<file path="src/rtl/dcache_load_responder.sv">
// dcache_load_responder: direct-mapped, load-only data cache that answers hits in the lookup cycle and tracks misses in MSHRs
package dcache_load_responder_pkg;
    localparam int NUM_LU_DCACHE = 2;
    localparam int N = 2;
    localparam int LQ_IDX_W = 3;
    typedef logic [31:0] ADDR;
    typedef logic [31:0] DATA;
    typedef logic [3:0] MEM_TAG;
    typedef logic [63:0] MEM_BLOCK;
    typedef enum logic [1:0] {BUS_NONE = 2'd0, BUS_LOAD = 2'd1, BUS_STORE = 2'd2} BUS_COMMAND;
    typedef struct packed {
        logic                valid;
        logic [LQ_IDX_W-1:0] lq_idx;
        ADDR                 addr;
        logic [2:0]          mem_func;
    } LQ_DCACHE_PACKET;
    typedef struct packed {
        logic                valid;
        logic [LQ_IDX_W-1:0] lq_idx;
        DATA                 data;
    } DCACHE_LQ_PACKET;
endpackage

module dcache_load_responder
    import dcache_load_responder_pkg::*;
#(
    parameter int DCACHE_LINES = 32,
    parameter int NUM_MSHR = 4
) (
    input  logic                          clock,
    input  logic                          reset,
    input  LQ_DCACHE_PACKET               lq_dcache_packet [NUM_LU_DCACHE],
    output logic [NUM_LU_DCACHE-1:0]      load_req_accept,
    output logic [NUM_LU_DCACHE-1:0]      load_req_data_valid,
    output DATA                           load_req_data [NUM_LU_DCACHE],
    output DCACHE_LQ_PACKET               dcache_lq_packet [N],
    output BUS_COMMAND                    proc2mem_command,
    output ADDR                           proc2mem_addr,
    input  MEM_TAG                        mem2proc_transaction_tag,
    input  MEM_BLOCK                      mem2proc_data,
    input  MEM_TAG                        mem2proc_data_tag
);
    localparam int IDX_W = $clog2(DCACHE_LINES);
    localparam int TAG_W = 29 - IDX_W;
    localparam int MW = NUM_MSHR > 1 ? $clog2(NUM_MSHR) : 1;
    localparam int PW = NUM_LU_DCACHE > 1 ? $clog2(NUM_LU_DCACHE) : 1;

    typedef enum logic [1:0] {FREE, ISSUE, WAIT_DATA, RESPOND} mshr_state_t;

    logic [DCACHE_LINES-1:0] line_valid;
    logic [TAG_W-1:0]        line_tag [DCACHE_LINES];
    MEM_BLOCK                line_data [DCACHE_LINES];

    mshr_state_t         mshr_state [NUM_MSHR];
    mshr_state_t         mshr_next [NUM_MSHR];
    logic [LQ_IDX_W-1:0] mshr_lq_idx [NUM_MSHR];
    logic [28:0]         mshr_line [NUM_MSHR];
    logic                mshr_word_sel [NUM_MSHR];
    MEM_TAG              mshr_tag [NUM_MSHR];
    DATA                 mshr_word [NUM_MSHR];

    logic [NUM_MSHR-1:0] alloc;
    logic [PW-1:0]       alloc_port [NUM_MSHR];
    logic                issue_any;
    logic [MW-1:0]       issue_sel;
    logic                fill_any;
    logic [MW-1:0]       fill_sel;
    logic                unused_bits;

    // Per-port lookup; misses claim the lowest free MSHR, lower ports first, and a line already in flight is refused
    always_comb begin
        logic [NUM_LU_DCACHE-1:0] acc;
        logic [NUM_LU_DCACHE-1:0] dv;
        logic [28:0]              line;
        logic [IDX_W-1:0]         idx;
        logic                     hit;
        logic                     pending;
        logic                     placed;
        acc = '0;
        dv = '0;
        line = '0;
        idx = '0;
        hit = 1'b0;
        pending = 1'b0;
        placed = 1'b0;
        alloc = '0;
        for (int m = 0; m < NUM_MSHR; m++) alloc_port[m] = '0;
        for (int p = 0; p < NUM_LU_DCACHE; p++) begin
            line = lq_dcache_packet[p].addr[31:3];
            idx = line[IDX_W-1:0];
            hit = lq_dcache_packet[p].valid && line_valid[idx] && line_tag[idx] == line[28:IDX_W];
            pending = 1'b0;
            for (int m = 0; m < NUM_MSHR; m++)
                if (mshr_state[m] != FREE && mshr_line[m] == line) pending = 1'b1;
            for (int q = 0; q < NUM_LU_DCACHE; q++)
                if (q < p && acc[q] && !dv[q] && lq_dcache_packet[q].addr[31:3] == line) pending = 1'b1;
            placed = 1'b0;
            if (lq_dcache_packet[p].valid && !hit && !pending)
                for (int m = 0; m < NUM_MSHR; m++)
                    if (!placed && mshr_state[m] == FREE && !alloc[m]) begin
                        alloc[m] = 1'b1;
                        alloc_port[m] = PW'(p);
                        placed = 1'b1;
                    end
            acc[p] = hit || placed;
            dv[p] = hit;
            load_req_data[p] = hit ? (lq_dcache_packet[p].addr[2] ? line_data[idx][63:32] : line_data[idx][31:0]) : '0;
        end
        load_req_accept = acc;
        load_req_data_valid = dv;
    end

    // Bus issue arbitration, fill match, completion output and MSHR next state
    always_comb begin
        issue_any = 1'b0;
        issue_sel = '0;
        fill_any = 1'b0;
        fill_sel = '0;
        proc2mem_command = BUS_NONE;
        proc2mem_addr = '0;
        for (int n = 0; n < N; n++) dcache_lq_packet[n] = '0;
        for (int m = NUM_MSHR - 1; m >= 0; m--) begin
            if (mshr_state[m] == ISSUE) begin
                issue_any = 1'b1;
                issue_sel = MW'(m);
            end
            if (mshr_state[m] == WAIT_DATA && mem2proc_data_tag != '0 && mshr_tag[m] == mem2proc_data_tag) begin
                fill_any = 1'b1;
                fill_sel = MW'(m);
            end
            if (mshr_state[m] == RESPOND) dcache_lq_packet[0] = {1'b1, mshr_lq_idx[m], mshr_word[m]};
        end
        if (issue_any) begin
            proc2mem_command = BUS_LOAD;
            proc2mem_addr = {mshr_line[issue_sel], 3'b000};
        end
        for (int m = 0; m < NUM_MSHR; m++) begin
            mshr_next[m] = mshr_state[m];
            case (mshr_state[m])
                FREE:      mshr_next[m] = alloc[m] ? ISSUE : FREE;
                ISSUE:     mshr_next[m] = (issue_sel == MW'(m) && mem2proc_transaction_tag != '0) ? WAIT_DATA : ISSUE;
                WAIT_DATA: mshr_next[m] = (fill_any && fill_sel == MW'(m)) ? RESPOND : WAIT_DATA;
                RESPOND:   mshr_next[m] = FREE;
                default:   mshr_next[m] = FREE;
            endcase
        end
    end

    // MSHR state register plus request capture, bus tag recording and word latch on fill
    always_ff @(posedge clock or posedge reset) begin
        if (reset) begin
            for (int m = 0; m < NUM_MSHR; m++) begin
                mshr_state[m] <= FREE;
                mshr_lq_idx[m] <= '0;
                mshr_line[m] <= '0;
                mshr_word_sel[m] <= 1'b0;
                mshr_tag[m] <= '0;
                mshr_word[m] <= '0;
            end
        end else begin
            for (int m = 0; m < NUM_MSHR; m++) begin
                mshr_state[m] <= mshr_next[m];
                if (alloc[m]) begin
                    mshr_lq_idx[m] <= lq_dcache_packet[alloc_port[m]].lq_idx;
                    mshr_line[m] <= lq_dcache_packet[alloc_port[m]].addr[31:3];
                    mshr_word_sel[m] <= lq_dcache_packet[alloc_port[m]].addr[2];
                end
                if (mshr_state[m] == ISSUE && mshr_next[m] == WAIT_DATA) mshr_tag[m] <= mem2proc_transaction_tag;
                if (mshr_state[m] == WAIT_DATA && mshr_next[m] == RESPOND)
                    mshr_word[m] <= mshr_word_sel[m] ? mem2proc_data[63:32] : mem2proc_data[31:0];
            end
        end
    end

    // Line valid bits, set by a fill and cleared by reset
    always_ff @(posedge clock or posedge reset) begin
        if (reset) line_valid <= '0;
        else if (fill_any) line_valid[mshr_line[fill_sel][IDX_W-1:0]] <= 1'b1;
    end

    // Tag and data storage, overwritten unconditionally by a fill
    always_ff @(posedge clock) begin
        if (fill_any) begin
            line_tag[mshr_line[fill_sel][IDX_W-1:0]] <= mshr_line[fill_sel][28:IDX_W];
            line_data[mshr_line[fill_sel][IDX_W-1:0]] <= mem2proc_data;
        end
    end

    // Byte offset and access size are resolved by the load queue, not here
    always_comb begin
        unused_bits = 1'b0;
        for (int p = 0; p < NUM_LU_DCACHE; p++)
            unused_bits = unused_bits ^ (^{lq_dcache_packet[p].addr[1:0], lq_dcache_packet[p].mem_func});
    end
endmodule

</file>
<file path="config.mk">
export PLATFORM = ihp-sg13g2
export DESIGN_NAME = dcache_load_responder
export DESIGN_NICKNAME = d
export VERILOG_FILES = /design/src/rtl/dcache_load_responder.sv
export SDC_FILE = /design/constraint.sdc
export NUM_CORES = 2
export LEC_CHECK = 0
export ABC_CLOCK_PERIOD_IN_PS = 6400
export BUFFER_PORTS_ARGS = -buffer_cell sg13g2_buf_4
export CAP_MARGIN = 20
export CORE_MARGIN = 17
export CORE_UTILIZATION = 30
export DETAILED_ROUTE_END_ITERATION = 10
export PLACE_DENSITY = 0.49
export SYNTH_ARGS = -nofsm -noshare
export SYNTH_HDL_FRONTEND = slang
export SYNTH_SLANG_ARGS = --single-unit
</file>
<file path="constraint.sdc">
create_clock -name clock -period 6.4 [get_ports clock]
set_input_delay 0.96 -clock clock [delete_from_list [all_inputs] [get_ports clock]]
set_output_delay 0.96 -clock clock [all_outputs]
set_load 0.02 [all_outputs]
</file>
---- Word level (Yosys, flattened, before mapping) ----
Memories as Yosys holds them, arrays and structs flattened.
Index checks and enable logic that the tools add are counted.
cells by class
  reduce and logical (&&, ||, !) cells .... 81
  bitwise gates (word level) .............. 7
  muxes and demuxes ....................... 110
  equal/unequal tests ..................... 41
  $add $sub $neg .......................... 0
  divide/modulo/power cells ............... 0
  $mul .................................... 0
  shift-type cells ........................ 0
  $lt $le $gt $ge ......................... 10
operators with widths
  kind                  count
  $mux W38              12
  $mux W32              9
  $eq A29 B29 Y1        9
  $mux W36              4
  $bmux W29 S2          2
  $mux W29              4
  $mux W1               57
  $logic_and A1 B1 Y1   53
  $eq A24 B24 Y1        2
  $eq A2 B2 Y1 const B  20
  $or A32 B32 Y32       1
  $pmux W2 S4           4
  $mux W2               12
  $lt A5 B6 Y1 const B  3
  $eq A4 B4 Y1          4
  $logic_not A1 Y1      14
  $eq A2 B1 Y1 const B  6
  $logic_not A2 Y1      6
  $mux W4               3
  $bmux W1 S5           2
  $ge A2 B2 Y1 const B  4
  $not A1 Y2            4
  $reduce_bool A2 Y1    4
  $reduce_bool A4 Y1    2
  other kinds (5)       8
word-level totals
  bits in latches ......................... 0
  word-level logic and storage cells ...... 276
  output and inout bits ................... 174
  bits in registers ....................... 316
  memories kept ........................... 2
  bits in read-only memories .............. 0
  bits in writable memories ............... 2,816
  input port bits ......................... 152
memories
  name       words  width  read ports  clocked after Yosys merged registers in  write ports  line  source
  line_data  32     64     2           0                                        1            52    MEM_BLOCK line_data [DCACHE_LINES];
  line_tag   32     24     2           0                                        1            51    logic [TAG_W-1:0] line_tag [DCACHE_LINES];

---- Depth between registers and ports, before layout ----
  word-level depth ........................ 47
  mapped depth ............................ 22
  mapped depth without buffers ............ 13

---- Worst setup path after synthesis ----
No wires, ideal clock.
  kind .................................... in2out
  start point ............................. input port lq_dcache_packet[47] (netlist name)
  end point ............................... output port load_req_data[51] (netlist name)
  arrival time ............................ 2.874 ns
  buffers on the path ..................... 8
  cell stages on the path ................. 12
  data required time ...................... 5.440 ns
  path slack .............................. 2.566 ns
  path through ............................ buf_8 > buf_16 > buf_16 > buf_8 > buf_4 > buf_2 > buf_1 > buf_1 > mux4_1 > mux4_1 > mux4_1 > and2_1
RTL lines
  item                line  source
  start: declaration  32    input LQ_DCACHE_PACKET lq_dcache_packet [NUM_LU_DCACHE],
  end: declaration    35    output DATA load_req_data [NUM_LU_DCACHE],

==> impl_metrics.ini <==
[run_status]
status = finished with violations
violations = max-fanout violations

[synth]
synthFlopType = dfrbpq_1
ys_seq_elements = 3132
ys_seq_area_share_pct = 47.61
syn_area_sq_mm = 0.3223
synth_comb_area_leader = multiplexers
synth_top_area_share_pct = 47.61
synth_area_leaders = dfrbpq_1 48%, mux4_1 19%, mux2_1 18%
yosys_warnings = 1
synth.most_common_cell = mux2_1
yosys-mux-area-fraction_pct = 37.65
yosys.area.top_type = dfrbpq_1
yosys.cell_types.count = 43
synth_compound_area_share_pct = 3.030
syn_area_per_cell_sq_um = 25.67
netlist_top_cells_count = 3285 x mux2_1, 3132 x dfrbpq_1, 1620 x mux4_1, 1008 x buf_1, 369 x nand2_1
netlist_instances = 12550
synth_xor_area_share_pct = 1.468
synth_simple_gate_area_share_pct = 3.837

[sta]
min_period_ps = 5839
fin_skew_ps = 28.53
max_slew_margin_pct = 49.40
hold-worst-slack_ps = 281.0
drv_slew = 0
drv_fanout = 7
timing.setup.tns_ps = 0
finalSetupViolCount = 0
tightest_slew_ps = 1269
max_freq_ghz = 0.1713
fin_crit_sh_pct = 91.23
hold_violations = 0
rsz0062_at_grt = false

[final_layout]
postLayoutCellArea_sq_mm = 0.3663
nFillCells = 65830
final_nets = 16640
multiInputGateArea_sq_mm = 0.1482
syn_to_final_growth_pct = 13.65
regArea_sq_mm = 0.1534
drive_gt1_share_pct = 6.825
final_util_pct = 34.27

[routing]
drc = 0
dr.pass1.iters = 5
ant_nets = 0
wl_per_cell_um = 54.49
drt_iter0_markers = 5874
avgViaCountPerCell = 6.785
vias = 112300
wirelength_mm = 901.6

[grt]
metal4_usage_pct = 0.1038
grt_max_degree = 17
grt.overflow.total = 0
use_metal2_pct = 21.55
antenna_found_initial = 43
grt-busiest-layer = Metal2
grt_pass1_vias = 120100
grt.total_usage_pct = 9.732
grt_pass1_wl_mm = 1216
use_metal3_pct = 17.54

[min_path]
min_to = mshr_word[123]
min_path_cells = 2
worstHoldPathType = reg -> reg
hp-start = mshr_word[123]

[clock_tree]
clk_latency_ps = 560
cts_root_buf = buf_16
cts_setup_buffers = 0
cts_buffer_depth = 4
htreeDepth = 6
cts_tree = built
ctsHoldBuffers = 0
cts_buffers = 461
cts_resized = 0
cts_sinks = 3132
clkTransAtPathRegs_ps = 20

[die]
fp.coreArea_sq_mm = 1.069
ioPinCount = 326
die_w_mm = 1.070
die_h_mm = 1.070
taps = 0
rows = 273
die_area_sq_mm = 1.146
start_util_pct = 30.15

[worst_setup_path]
r2r_start = mshr_tag[13]
reg2regPathDepth = 14
critPathMaxFanout = 8
max_stage_delay_ps = 550
arrival_ps = 4880
crit_chain = buf_4, buf_4, buf_1, buf_1, buf_1, buf_1, mux2_1, nor2_1, nor4_1, a221oi_1, a221oi_1, nand4_1, or4_1, or2_1, buf_4, buf_1, nor2_1, buf_4
critPathCaptureType = output pin
ff2ff_setup_slack_ps = 1990
critPathLaunchType = primary input
cp.required_ps = 5440
cp.buffers_inverters = 9
crit_top_cell = buf_1
critPathKind = in -> out
r2r_end = line_data[24][53]
cpLargestDelayFamily = buffers and inverters
cp_slowest_cell = or2_1

[power]
vdd_drop_max_mv = 6.620
p_leak_nw = 46170
power_density_mw_per_mm2 = 199.5
power.total_mw = 73.08

[place]
dpl.hpwl_mm = 697.2
gp_congestion = 0.4826
placed_area_sq_mm = 0.3428
port_buffers = 275

[run]
drv_cap = 0
## worst max-delay path by stage
stage	from	to	slack [ps]	depth (start not counted)
2_1_floorplan	reset	line_valid[0]	2540	1
3_3_place_gp	lq_dcache_packet[7]	load_req_data[2]	290	17
3_5_place_dp	lq_dcache_packet[7]	load_req_data[2]	320	17
4_1_cts	lq_dcache_packet[7]	load_req_data[2]	310	17
5_1_grt	lq_dcache_packet[7]	load_req_data[2]	120	17
6_report	lq_dcache_packet[7]	load_req_data[28]	560	18
## routing by layer
metal	part of all wire [%]	wire length, um	vias up
Metal1	-	-	56250
Metal2	49	440900	54350
Metal3	49	443900	1642
Metal4	1.8	16160	34
Metal5	0.079	708	-
## worst min-delay path, cell delays in order (launching register included)
cell and delay, ps:
dfrbpq_1 170, nand2_1 40, o21ai_1 40
## registers in the layout (all words and copies together), names as in the netlist
| register | flops |
|---|---|
| line_data | 2048 |
| line_tag | 768 |
| line_valid | 32 |
| mshr_line | 116 |
| mshr_lq_idx | 12 |
| mshr_state | 8 |
| mshr_tag | 16 |
| mshr_word | 128 |
| mshr_word_sel | 4 |
## placed cells by master, fill, tap and decap left out, types with 6 or more instances in the layout
cell type     n
a21o_1       53
a21oi_1     317
a221oi_1    119
a22oi_1     128
and2_1       87
and3_1        7
antennanp     6
buf_1      1729
buf_16      517
buf_2       244
buf_4       319
buf_8        14
dfrbpq_1   3132
inv_1       118
mux2_1     3285
mux4_1     1620
nand2_1     369
nand2b_1    162
nand3_1      65
nand3b_1     32
nand4_1      88
nor2_1      285
nor2_2        9
nor2b_1     140
nor3_1       36
nor4_1       55
nor4_2        6
o21ai_1     337
or2_1        35
or3_1         8
or4_1        22
tiehi      2816
tielo        40
xnor2_1     239
xor2_1       87
## cells by family after synthesis
| logic type | after synthesis |
|---|---|
| mux | 4906 |
| xor+xnor | 326 |
| buf+inv | 1812 |
| other cells | 2 |
| simple gates | 1418 |
| flops | 3132 |
| compound gates | 957 |
## where the power goes
group          internal (mW)  switching (mW)  total [mW]
Combinational           8.75            6.68        15.4
Clock                   11.7            6.47        18.2
Sequential              35.9            3.56        39.4
Total                   56.3            16.7        73.1
## stage by stage
stage | std cells | setup slack (ps)
global placement | 16020 | 289.6
finish | 16550 | 561.1
floorplan | 15410 | 2543
global route | 16540 | 122.5
detailed placement | 16020 | 321.5
CTS | 16540 | 312.0
## final cells by class
type	count	share of cell area, %
diodes	6	0.008916
clock buffers	517	6.403
clock inverters	1	0.002972
inverters	123	0.1872
multi-input cells	7607	40.47
flip-flops and latches	3132	41.89
tie cells	2856	5.659
repair buffers	2306	5.385
Note: power is estimated with default switching activity, not from simulation.
